### src/rtl/uart_pkg.sv
// Shared definitions for the UART receiver/transmitter pair.
package uart_pkg;

  localparam int unsigned DATA_BITS        = 8;
  localparam int unsigned CLKS_PER_BIT_DEF = 868;

  typedef enum logic [2:0] {
    IDLE      = 3'd0,
    START     = 3'd1,
    DATA      = 3'd2,
    STOP      = 3'd3,
    WAIT_IDLE = 3'd4
  } uart_state_e;

endpackage

### src/rtl/uart_sync2.sv
// Two-flop synchronizer for an asynchronous single-bit input.
module uart_sync2 #(
  parameter logic RESET_VAL = 1'b1
) (
  input  logic clk,
  input  logic rst_n,
  input  logic d_i,
  output logic q_o
);

  logic meta_q;
  logic sync_q;

  // Capture the async input, then re-register to settle metastability.
  always_ff @(posedge clk or negedge rst_n) begin
    if (!rst_n) begin
      meta_q <= RESET_VAL;
      sync_q <= RESET_VAL;
    end else begin
      meta_q <= d_i;
      sync_q <= meta_q;
    end
  end

  assign q_o = sync_q;

endmodule

### src/rtl/uart_rx.sv
// 8N1 serial receiver with mid-bit sampling and valid/ready output.
module uart_rx
  import uart_pkg::*;
#(
  parameter int unsigned CLKS_PER_BIT = CLKS_PER_BIT_DEF,
  parameter bit          MSB_FIRST    = 1'b1
) (
  input  logic       clk,
  input  logic       rst,
  input  logic       rx,
  input  logic       rx_ready,
  output logic [7:0] rx_data,
  output logic       rx_valid,
  output logic       frame_err,
  output logic       overrun,
  output logic       busy
);

  localparam int unsigned CW = (CLKS_PER_BIT > 1) ? $clog2(CLKS_PER_BIT) : 1;
  localparam logic [CW-1:0] HALF_M1 = CW'(CLKS_PER_BIT / 2 - 1);
  localparam logic [CW-1:0] FULL_M1 = CW'(CLKS_PER_BIT - 1);

  logic rx_s;

  uart_sync2 #(.RESET_VAL(1'b1)) u_sync (
    .clk   (clk),
    .rst_n (rst),
    .d_i   (rx),
    .q_o   (rx_s)
  );

  uart_state_e          state_q, state_d;
  logic [CW-1:0]        baud_q, baud_d;
  logic [2:0]           idx_q, idx_d;
  logic [DATA_BITS-1:0] shift_q, shift_d;
  logic [DATA_BITS-1:0] data_q, data_d;
  logic                 valid_q, valid_d;
  logic                 ferr_q, ferr_d;
  logic                 ovr_q, ovr_d;
  logic                 complete;

  // State, counters and output registers.
  always_ff @(posedge clk or negedge rst) begin
    if (!rst) begin
      state_q <= IDLE;
      baud_q  <= '0;
      idx_q   <= '0;
      shift_q <= '0;
      data_q  <= '0;
      valid_q <= 1'b0;
      ferr_q  <= 1'b0;
      ovr_q   <= 1'b0;
    end else begin
      state_q <= state_d;
      baud_q  <= baud_d;
      idx_q   <= idx_d;
      shift_q <= shift_d;
      data_q  <= data_d;
      valid_q <= valid_d;
      ferr_q  <= ferr_d;
      ovr_q   <= ovr_d;
    end
  end

  // Frame sequencing plus output handshake / overrun resolution.
  always_comb begin
    state_d  = state_q;
    baud_d   = baud_q;
    idx_d    = idx_q;
    shift_d  = shift_q;
    data_d   = data_q;
    valid_d  = valid_q;
    ferr_d   = 1'b0;
    ovr_d    = 1'b0;
    complete = 1'b0;

    if (valid_q && rx_ready) valid_d = 1'b0;

    case (state_q)
      IDLE: begin
        if (!rx_s) begin
          state_d = START;
          baud_d  = '0;
        end
      end
      START: begin
        if (baud_q == HALF_M1) begin
          baud_d = '0;
          idx_d  = '0;
          state_d = rx_s ? IDLE : DATA;
        end else begin
          baud_d = baud_q + CW'(1);
        end
      end
      DATA: begin
        if (baud_q == FULL_M1) begin
          baud_d = '0;
          idx_d  = idx_q + 3'd1;
          if (MSB_FIRST) shift_d = {shift_q[DATA_BITS-2:0], rx_s};
          else           shift_d = {rx_s, shift_q[DATA_BITS-1:1]};
          if (idx_q == 3'd7) state_d = STOP;
        end else begin
          baud_d = baud_q + CW'(1);
        end
      end
      STOP: begin
        if (baud_q == FULL_M1) begin
          baud_d = '0;
          if (rx_s) begin
            complete = 1'b1;
            state_d  = IDLE;
          end else begin
            ferr_d  = 1'b1;
            state_d = WAIT_IDLE;
          end
        end else begin
          baud_d = baud_q + CW'(1);
        end
      end
      WAIT_IDLE: begin
        if (rx_s) state_d = IDLE;
      end
      default: state_d = IDLE;
    endcase

    // A same-cycle transfer frees the holding register for the new byte.
    if (complete) begin
      if (!valid_q || rx_ready) begin
        data_d  = shift_q;
        valid_d = 1'b1;
      end else begin
        ovr_d = 1'b1;
      end
    end
  end

  assign rx_data   = data_q;
  assign rx_valid  = valid_q;
  assign frame_err = ferr_q;
  assign overrun   = ovr_q;
  assign busy      = (state_q != IDLE);

endmodule

### config.mk
export PLATFORM = ihp-sg13g2
export DESIGN_NAME = uart_rx
export DESIGN_NICKNAME = d
export VERILOG_FILES = /design/src/rtl/uart_pkg.sv /design/src/rtl/uart_sync2.sv /design/src/rtl/uart_rx.sv
export SDC_FILE = /design/constraint.sdc
export NUM_CORES = 1
export LEC_CHECK = 0
export ABC_AREA = 1
export BUFFER_PORTS_ARGS = -buffer_cell sg13g2_buf_2
export CAP_MARGIN = 5
export CORE_UTILIZATION = 45
export CTS_CLUSTER_SIZE = 5
export DETAILED_ROUTE_END_ITERATION = 7
export PLACE_DENSITY = 0.64
export SLEW_MARGIN = 10
export SYNTH_ARGS = -nofsm -noshare
export SYNTH_HDL_FRONTEND = slang
export SYNTH_SLANG_ARGS = --single-unit
### constraint.sdc
create_clock -name clk -period 1.4 [get_ports clk]
set_clock_uncertainty 0.2 [all_clocks]
set_input_delay 0.28 -clock clk [delete_from_list [all_inputs] [get_ports clk]]
set_output_delay 0.28 -clock clk [all_outputs]
set_load 0.01 [all_outputs]
==> run_results.csv, run 1 <==
group,metric,value,unit
outcome,outcome,"completed",
timing,rsz0062_at_grt,"true",
drt,vias_per_cell,5.52,
timing,fin_hold_ws,0.0744,ns
placed_design,pre_cts_ws,0.00668,ns
logic_synthesis,synth-xor-area-share,0.849,%
drt,dr.pass1.iters,4,
die,io_pins,16,
logic_synthesis,ys_warn_count,1,
drt,route.metal4.wl,45,um
power_and_ir_drop,ir_drop,12.0,mV
clocking,clockRootBuffer,"buf_4",
die,rows,22,
die,dieArea,14900,sq um
drt,routed_wl,5.14,mm
logic_synthesis,synthMuxAreaShare,3.71,%
grt,grt_antenna_before_repair,0,
worst_setup_path,cpMostUsedCell,"nand2_1",
drt,drt-initial-drc-count,72,
drt,dr_wl_metal3,2.44,mm
worst_setup_path,worstSetupPathType,"register to register",
timing,drv_fanout,0,
layout,fillers,418,
drt,num_vias,1462,
die,die_y,122,um
timing,fmax,762,MHz
clocking,htree_levels,3,
logic_synthesis,synth_nets,222,
clocking,cts_buffer_depth,2,
power_and_ir_drop,p_leak,223,nW
worst_setup_path,cp_cell_sequence,"nand2b_2 > nor2_2 > nand3_1 > nor3_2 > nand2_2 > nand2_1 > nand2_1",
worst_setup_path,crit_path_max_incr_delay,0.20,ns
timing,worstMarginPinSlew,0.230,ns
worst_setup_path,cp_top_family,"simple AND/OR/NAND/NOR gates",
logic_synthesis,netlist_area,3420,sq um
logic_synthesis,yosysSeqAreaShare,53.0,%
logic_synthesis,netlist_instances,218,
timing,slew_headroom,90.8,%
worst_setup_path,slowest_stage,"dfrbpq_2",
worst_setup_path,startpoint_type,"register",
drt,detail-route-antenna-nets,0,
die,core_area,7220,sq um
placed_design,port_buffers,15,
worst_setup_path,crit_buf_inv,0,
drt,wl_per_cell,19.4,um
clocking,path_clk_slew,0.04,ns
placed_design,gp_congestion,0.453,
grt,grt_overflow,0,
logic_synthesis,synth_comb_area_leader,"simple AND/OR/NAND/NOR gates",
drt,wl_metal2,2.66,mm
timing,min_period,1.31,ns
hold_path,holdCritPathClass,"primary input to async pin",
placed_design,hpwlAfterDp,3.86,mm
layout,mostFrequentLayoutCells,"nand2_1, dfrbpq_1, nand3_1",
power_and_ir_drop,power.density,702,nW/um^2
worst_setup_path,cp-end-kind,"register",
grt,grt_max_degree,9,
timing,hold_viol_final,0,
worst_setup_path,cp-startpoint,"baud_q[4]",
die,die_w,122,um
layout,layout-drive-gt1-share,24.9,%
logic_synthesis,synth.avg_cell_area,15.7,sq um
grt,first_global_vias,1484,
worst_setup_path,arrival,1.22,ns
worst_setup_path,ff2ff_setup_slack,0.09,ns
timing,drv_slew,0,
grt,grt_usage,5.09,%
die,tap-cell-count,0,
logic_synthesis,synthSimpleGateAreaFrac,32.9,%
drt,drc_errors,0,
layout,layout_commonest_cell,"nand2_1",
worst_setup_path,timing.rr.end,"rx_data[3]",
clocking,insertion_delay,0.22,ns
logic_synthesis,synth_compound_area_share,3.66,%
layout,diodes,0,
timing,setup_viol,0,
clocking,cts_buffers,9,
worst_setup_path,r2r_cells,7,
worst_setup_path,cp_max_fo,8,
timing,fin_ws,0.0879,ns
timing,period_share,93.7,%
worst_setup_path,cp.required,1.31,ns
layout,fin_nets,268,
job,maxCapViolCount,0,
grt,grt_pass1_wl,8.30,mm
logic_synthesis,yosysUniqueCellTypes,27,
clocking,cts_tree,"built",
clocking,clock_sinks,37,
logic_synthesis,synth-seq-cells,37,
worst_setup_path,timing.rr.start,"baud_q[4]",
layout,area_delta_synth_final,14.4,%
die,initial_core_util,47.3,%
-- registers in the layout, indices dropped and copies added (netlist names) --
register,cells
baud_q,10
frame_err,1
idx_q,3
overrun,1
rx_data,8
rx_valid,1
shift_q,8
state_q,3
u_sync.meta_q,1
u_sync.q_o,1
-- synth_stat cells --
| cell type | instances | area share [%] |
|---|---|---|
| buf_1 | 1 | 0.21 |
| nor3_2 | 3 | 1.4 |
| xor2_1 | 1 | 0.42 |
| o21ai_1 | 5 | 1.3 |
| nor2b_1 | 6 | 1.6 |
| inv_2 | 3 | 0.64 |
| dfrbpq_1 | 37 | 53 |
| buf_4 | 1 | 0.42 |
| nor2_2 | 8 | 2.5 |
| nor2_1 | 19 | 4.0 |
| nand2b_1 | 2 | 0.53 |
| inv_1 | 19 | 3.0 |
| nor3_1 | 6 | 1.6 |
| inv_4 | 1 | 0.32 |
| nand4_1 | 1 | 0.32 |
| nand2_1 | 53 | 11 |
| nand2b_2 | 2 | 0.85 |
| buf_8 | 1 | 0.69 |
| and2_1 | 1 | 0.27 |
| nand2_2 | 6 | 1.9 |
| nand3_1 | 25 | 6.6 |
| a21oi_1 | 6 | 1.6 |
| mux2_1 | 7 | 3.7 |
| a22oi_1 | 1 | 0.32 |
| xnor2_1 | 1 | 0.42 |
| a21oi_2 | 1 | 0.42 |
| inv_8 | 1 | 0.53 |
-- layout make-up --
cell class	count	area, sq um	area share [%]
flip-flops and latches	37	1830	46.7
clock buffers	9	131	3.34
repair buffers	38	357	9.13
multi-input cells	154	1430	36.4
clock inverters	3	16.3	0.417
inverters	24	154	3.94
-- cell families after synthesis --
kind of cell / count (synthesis)
AO/OA/AOI/OAI: 13
XOR/XNOR: 2
buffers and inverters: 27
flip-flops: 37
multiplexers: 7
AND/OR/NAND/NOR: 132
-- worst max path at each step --
stage               cells after the start  slack, ns    endpoint
detailed placement                      8      0.007  rx_data[6]
CTS                                     8       0.04  rx_data[6]
global route                            7      -0.01  rx_data[7]
floorplan                               8       0.27  rx_data[0]
finish                                  7       0.09  rx_data[3]
global placement                        8       0.07  rx_data[6]
-- layer usage --
metal / track usage (%) / up-vias / share of wire [%]
Metal2: 12.0 / 633 / 52
Metal3: 8.69 / 4 / 47
Metal5: 0 / - / 0.058
Metal4: 0 / 2 / 0.88
Metal1: - / 823 / -
-- timing repair --
| action | CTS | global route |
|---|---|---|
| hold buffers | 2 | 0 |
| gates resized for setup | 1 | 15 |
| pin swaps | 0 | 5 |
| setup buffers | 0 | 10 |
| endpoints found under the hold margin | 2 | 0 |
| endpoints found under the setup margin | 2 | 13 |
-- where the power goes --
group / internal [mW] / switching [mW]
Combinational: 0.246 / 0.397
Sequential: 1.56 / 0.0693
Clock: 0.241 / 0.230
Total: 2.05 / 0.696
-- metrics by stage --
stage	total power, mW	util [%]	cells	TNS [ns]	area (sq um)
floorplan	2.06	-	218	0	3420
finish	2.75	54.2	265	0	3910
detailed placement	2.24	50.0	241	0	3610
CTS	2.73	52.5	255	0	3790
global placement	2.24	50.0	241	0	3610
global route	2.92	54.2	265	-0.0207	3910
Power figures use the tool's default switching activity.
==> run 2, diff against run 1 <==
PLACE_DENSITY = not set   (was 0.64)
==> run_results.csv, run 2 (synthesis results as in run 1) <==
group,metric,value,unit
layout,area_delta_synth_final,11.6,%
clocking,cts_buffer_depth,2,
worst_setup_path,cp-end-kind,"register",
timing,slew_headroom,91.1,%
clocking,insertion_delay,0.22,ns
die,io_pins,16,
clocking,cts_tree,"built",
grt,grt_usage,5.24,%
worst_setup_path,crit_end,"rx_data[7]",
worst_setup_path,r2r_cells,7,
timing,fmax,774,MHz
layout,largest_reg_flops,10,
worst_setup_path,crit_buf_inv,1,
worst_setup_path,crit_cells,7,
grt,grt_overflow,0,
layout,fin_nets,262,
die,initial_core_util,47.3,%
layout,diodes,0,
drt,dr.pass1.iters,4,
drt,drc_errors,0,
layout,finish.utilization,52.8,%
worst_setup_path,slowest_stage,"dfrbpq_1",
die,die_y,122,um
layout,mostFrequentLayoutCells,"nand2_1, dfrbpq_1, nand3_1",
layout,regMostFlops,"baud_q",
placed_design,gp_congestion,0.453,
worst_setup_path,cp-startpoint,"baud_q[8]",
power_and_ir_drop,p_leak,227,nW
placed_design,hpwlAfterDp,3.87,mm
placed_design,pre_cts_ws,0.0346,ns
die,core_area,7220,sq um
clocking,cts_buffers,9,
worst_setup_path,cp.required,1.31,ns
timing,fin_hold_ws,0.0686,ns
timing,worstMarginPinSlew,0.223,ns
clocking,clock_sinks,37,
outcome,outcome,"completed",
die,rows,22,
placed_design,port_buffers,15,
drt,drt-initial-drc-count,60,
job,maxCapViolCount,0,
drt,detail-route-antenna-nets,0,
power_and_ir_drop,power.density,710,nW/um^2
timing,fin_ws,0.109,ns
layout,layout_commonest_cell,"nand2_1",
timing,hold_viol_final,0,
hold_path,holdCritPathClass,"primary input to async pin",
layout,layout-drive-gt1-share,21.2,%
grt,grt_max_degree,9,
grt,grt_antenna_before_repair,0,
timing,min_period,1.29,ns
worst_setup_path,timing.rr.end,"rx_data[7]",
grt,grt_pass1_wl,8.36,mm
timing,setup_viol,0,
timing,fin_setup_tns,0,ns
clocking,htree_levels,3,
worst_setup_path,worstSetupPathType,"register to register",
worst_setup_path,crit_path_max_incr_delay,0.23,ns
timing,drv_fanout,0,
timing,drv_slew,0,
power_and_ir_drop,ir_drop,9.08,mV
grt,first_global_vias,1508,
drt,vias_per_cell,5.65,
drt,routed_wl,5.10,mm
worst_setup_path,timing.rr.start,"baud_q[8]",
die,die_w,122,um
die,dieArea,14900,sq um
drt,num_vias,1464,
timing,period_share,92.2,%
worst_setup_path,cp_max_fo,8,
worst_setup_path,cp_top_family,"simple AND/OR/NAND/NOR gates",
worst_setup_path,arrival,1.20,ns
clocking,clockRootBuffer,"buf_4",
worst_setup_path,cpMostUsedCell,"nand3_1",
timing,rsz0062_at_grt,"true",
worst_setup_path,ff2ff_setup_slack,0.11,ns
clocking,path_clk_slew,0.04,ns
worst_setup_path,cp_cell_sequence,"nand2_2 > nor2_2 > nand3_1 > nor3_2 > buf_4 > nand3_1 > nand2_1",
die,tap-cell-count,0,
worst_setup_path,startpoint_type,"register",
drt,wl_per_cell,19.7,um
[run 2: cell types whose count changed in the layout (fill, tap and decap cells not counted), moves of 2 or more]
cell / previous run / this run
dfrbpq_1: 28 / 33
dfrbpq_2: 9 / 4
buf_1: 17 / 13
buf_8: 2 / 0
nand2_1: 51 / 53
nand2_2: 8 / 6
[run 2: final cells by class]
cell class,instances,area [sq um]
fillers,423,3410
repair buffers,32,287
multi-input cells,154,1410
clock inverters,3,16.3
clock buffers,9,131
inverters,24,154
flip-flops and latches,37,1820
[run 2: through the flow]
stage	cell area, sq um	cells	total power, mW
floorplan	3420	218	2.06
global placement	3610	243	2.23
CTS	3790	257	2.73
finish	3820	259	2.71
global route	3820	259	2.87
detailed placement	3610	243	2.23
[run 2: worst min path at each step]
stage | startpoint | endpoint | slack [ns] | cells past startpoint
6_report | rst | rx_data[5] | 0.07 | 1
5_1_grt | rst | rx_data[5] | 0.06 | 1
4_1_cts | rst | rx_data[5] | 0.07 | 1
3_5_place_dp | u_sync.meta_q | u_sync.q_o | -0.01 | 0
3_3_place_gp | u_sync.meta_q | u_sync.q_o | -0.01 | 0
2_1_floorplan | u_sync.meta_q | u_sync.q_o | -0.02 | 0
[run 2: report_power, final]
part,switching (mW),internal [mW]
logic,0.365,0.212
clock network,0.250,0.242
registers,0.0799,1.56
total,0.695,2.01
[run 2: worst reg2reg max path, stage by stage (launching register included)]
cell and delay, ns:
dfrbpq_1 0.23, nand2_2 0.09, nor2_2 0.07, nand3_1 0.12, nor3_2 0.17, buf_4 0.16
nand3_1 0.08, nand2_1 0.05
[run 2: metal layers]
layer	vias to the layer above	routed length (um)	global-route usage [%]	part of all wire, %
Metal4	0	63	0	1.2
Metal3	12	2410	8.89	47
Metal5	-	0	0	0
Metal1	808	-	-	-
Metal2	644	2630	12.4	52
[run 2: repair_timing]
item / CTS / global route
gates resized for setup: 0 / 6
hold buffers: 2 / 0
hold endpoints to repair: 2 / 0
setup buffers: 0 / 2
setup endpoints to repair: 0 / 10
==> run 3, diff against run 2 <==
ABC_AREA = 0   (was 1)
==> run_results.csv, run 3 <==
group,metric,value,unit
outcome,outcome,"completed",
clocking,cts_buffer_depth,2,
timing,worstMarginPinSlew,0.229,ns
layout,fin_nets,208,
worst_setup_path,arrival,0.84,ns
logic_synthesis,synth_top_area_share,57.7,%
clocking,htree_levels,3,
timing,slew_headroom,90.9,%
timing,rsz0062_at_grt,"true",
worst_setup_path,timing.rr.start,"baud_q[7]",
clocking,clockRootBuffer,"buf_4",
worst_setup_path,ff2ff_setup_slack,0.10,ns
logic_synthesis,synth.avg_cell_area,19.8,sq um
clocking,cts_tree,"built",
logic_synthesis,ys_warn_count,1,
layout,regArea,1810,sq um
logic_synthesis,yosysSeqAreaShare,57.7,%
layout,layout-drive-gt1-share,18.0,%
die,initial_core_util,47.7,%
hold_path,worstHoldEndpoint,"overrun",
logic_synthesis,yosysMostFrequentCell,"dfrbpq_1",
grt,first_global_vias,1281,
hold_path,hold_depth,3,
drt,wl_per_cell,22.7,um
worst_setup_path,cp_max_fo,7,
layout,diodes,0,
timing,hold_viol_final,0,
worst_setup_path,cp.required,0.92,ns
clocking,path_clk_slew,0.04,ns
drt,drt-initial-drc-count,38,
die,die_y,119,um
layout,area_delta_synth_final,13.9,%
timing,setup_viol,0,
worst_setup_path,crit_path_max_incr_delay,0.26,ns
timing,drv_slew,0,
power_and_ir_drop,ir_drop,6.40,mV
die,tap-cell-count,0,
power_and_ir_drop,p_leak,208,nW
grt,grt_overflow,0,
timing,fin_hold_ws,0.0764,ns
logic_synthesis,netlist_area,3140,sq um
layout,finish.utilization,54.3,%
clocking,cts_buffers,9,
timing,drv_fanout,0,
timing,fmax,758,MHz
hold_path,hp-start,"rx_ready",
worst_setup_path,worstSetupPathType,"register to output pin",
worst_setup_path,timing.rr.end,"baud_q[5]",
drt,routed_wl,4.65,mm
die,rows,21,
drt,num_vias,1254,
layout,largest_reg_flops,10,
worst_setup_path,cp_cell_sequence,"buf_1 > nand2b_1 > buf_2",
placed_design,port_buffers,15,
layout,fillers,350,
layout,multi_input_area,1250,sq um
grt,grt_max_degree,9,
power_and_ir_drop,p_total,2.36,mW
drt,drc_errors,0,
worst_setup_path,slowest_stage,"dfrbpq_1",
timing,period_share,94.2,%
logic_synthesis,yosysUniqueCellTypes,29,
logic_synthesis,netlist_instances,159,
logic_synthesis,synth_nets,163,
grt,grt_pass1_wl,7.67,mm
worst_setup_path,r2r_cells,6,
layout,layout_commonest_cell,"dfrbpq_1",
worst_setup_path,startpoint_type,"register",
hold_path,holdCritPathClass,"primary input to register",
grt,grt_antenna_before_repair,0,
die,io_pins,16,
clocking,clock_sinks,37,
clocking,insertion_delay,0.23,ns
die,dieArea,14100,sq um
grt,grt_usage,5.01,%
timing,min_period,1.32,ns
drt,vias_per_cell,6.12,
placed_design,gp_congestion,0.453,
logic_synthesis,yosysTopAreaCell,"dfrbpq_1",
job,maxCapViolCount,0,
power_and_ir_drop,power.density,660,nW/um^2
logic_synthesis,ys.flop_type,"dfrbpq_1",
logic_synthesis,synthTopCellsByCount,"dfrbpq_1, mux2_1, nor2_1, nand2_1, o21ai_1",
layout,mostFrequentLayoutCells,"dfrbpq_1, buf_1, buf_2",
logic_synthesis,synth-seq-cells,37,
die,die_w,119,um
worst_setup_path,cp-end-kind,"output pin",
layout,regMostFlops,"baud_q",
placed_design,hpwlAfterDp,3.47,mm
logic_synthesis,synthTopCellsByArea,"dfrbpq_1, mux2_1, o21ai_1",
drt,dr.pass1.iters,4,
die,core_area,6590,sq um
drt,detail-route-antenna-nets,0,
-- run 3: cell types whose count changed after synthesis, moves of 4 or more --
cell,before,now
or2_1,0,4
nand3_1,25,5
nor2b_1,6,2
nor2_1,19,11
nor2_2,8,3
nand4_1,1,7
nand2b_1,2,6
nand2_2,6,0
mux2_1,7,15
o21ai_1,5,10
nand2_1,53,10
inv_1,19,6
-- run 3: power breakdown --
part           total [mW]  internal, mW  switching, mW
clock               0.478         0.241          0.236
combinational       0.274         0.125          0.150
sequential           1.61          1.55         0.0550
-- run 3: worst max path at each step --
stage,start,endpoint,slack (ns),cells past startpoint
floorplan,baud_q[1],baud_q[8],0.17,5
global placement,baud_q[1],state_q[0],0.09,5
detailed placement,baud_q[1],rx_data[3],0.001,5
CTS,baud_q[1],state_q[0],0.02,5
global route,baud_q[2],state_q[0],-0.01,5
finish,state_q[2],busy,0.08,3
-- run 3: cell type report --
type / instances / area share (%)
multi-input cells: 111 / 35.0
repair buffers: 39 / 9.23
inverters: 6 / 0.913
flip-flops and latches: 37 / 50.7
clock buffers: 9 / 3.65
clock inverters: 3 / 0.456
-- run 3: per-layer routing --
| metal | up-vias | share of wire, % | wire length (um) | track usage (%) |
|---|---|---|---|---|
| Metal1 | 678 | - | - | - |
| Metal2 | 563 | 54 | 2520 | 12.5 |
| Metal3 | 13 | 44 | 2050 | 8.01 |
| Metal4 | 0 | 1.7 | 78 | 0.136 |
| Metal5 | - | 0 | 0 | 0 |
-- run 3: critical path: cells and delay by family (launching register included) --
family	cells	cell delay (ns)
flops	1	0.26
simple gates	1	0.10
buf+inv	2	0.25
-- run 3: cell families (layout without fill, tap and decap cells) --
group | after synthesis | count (layout) | synth area share (%)
and+or+nand+nor | 68 | 68 | 20.8
DFF | 37 | 37 | 57.7
AOI/OAI and AO/OA | 20 | 20 | 6.18
muxes | 15 | 15 | 8.66
buffers and inverters | 11 | 57 | 2.94
xor gates and xnor gates | 8 | 8 | 3.70
-- run 3: per-stage QoR --
step | TNS (ns) | cell area, sq um | setup WS, ns | cells
after detailed placement | 0 | 3350 | 0.00140 | 187
final | 0 | 3580 | 0.0809 | 205
after CTS | 0 | 3530 | 0.0202 | 201
after floorplan | 0 | 3140 | 0.166 | 159
after global routing | -0.0129 | 3580 | -0.0129 | 205
after global placement | 0 | 3350 | 0.0896 | 187
-- run 3: repair_timing --
action | CTS | global route
hold buffers | 2 | 0
hold endpoints to repair | 2 | 0
setup endpoints to repair | 7 | 25
gates cloned | 0 | 0
pin swaps | 0 | 4
gates resized for setup | 1 | 4
setup buffers | 0 | 4
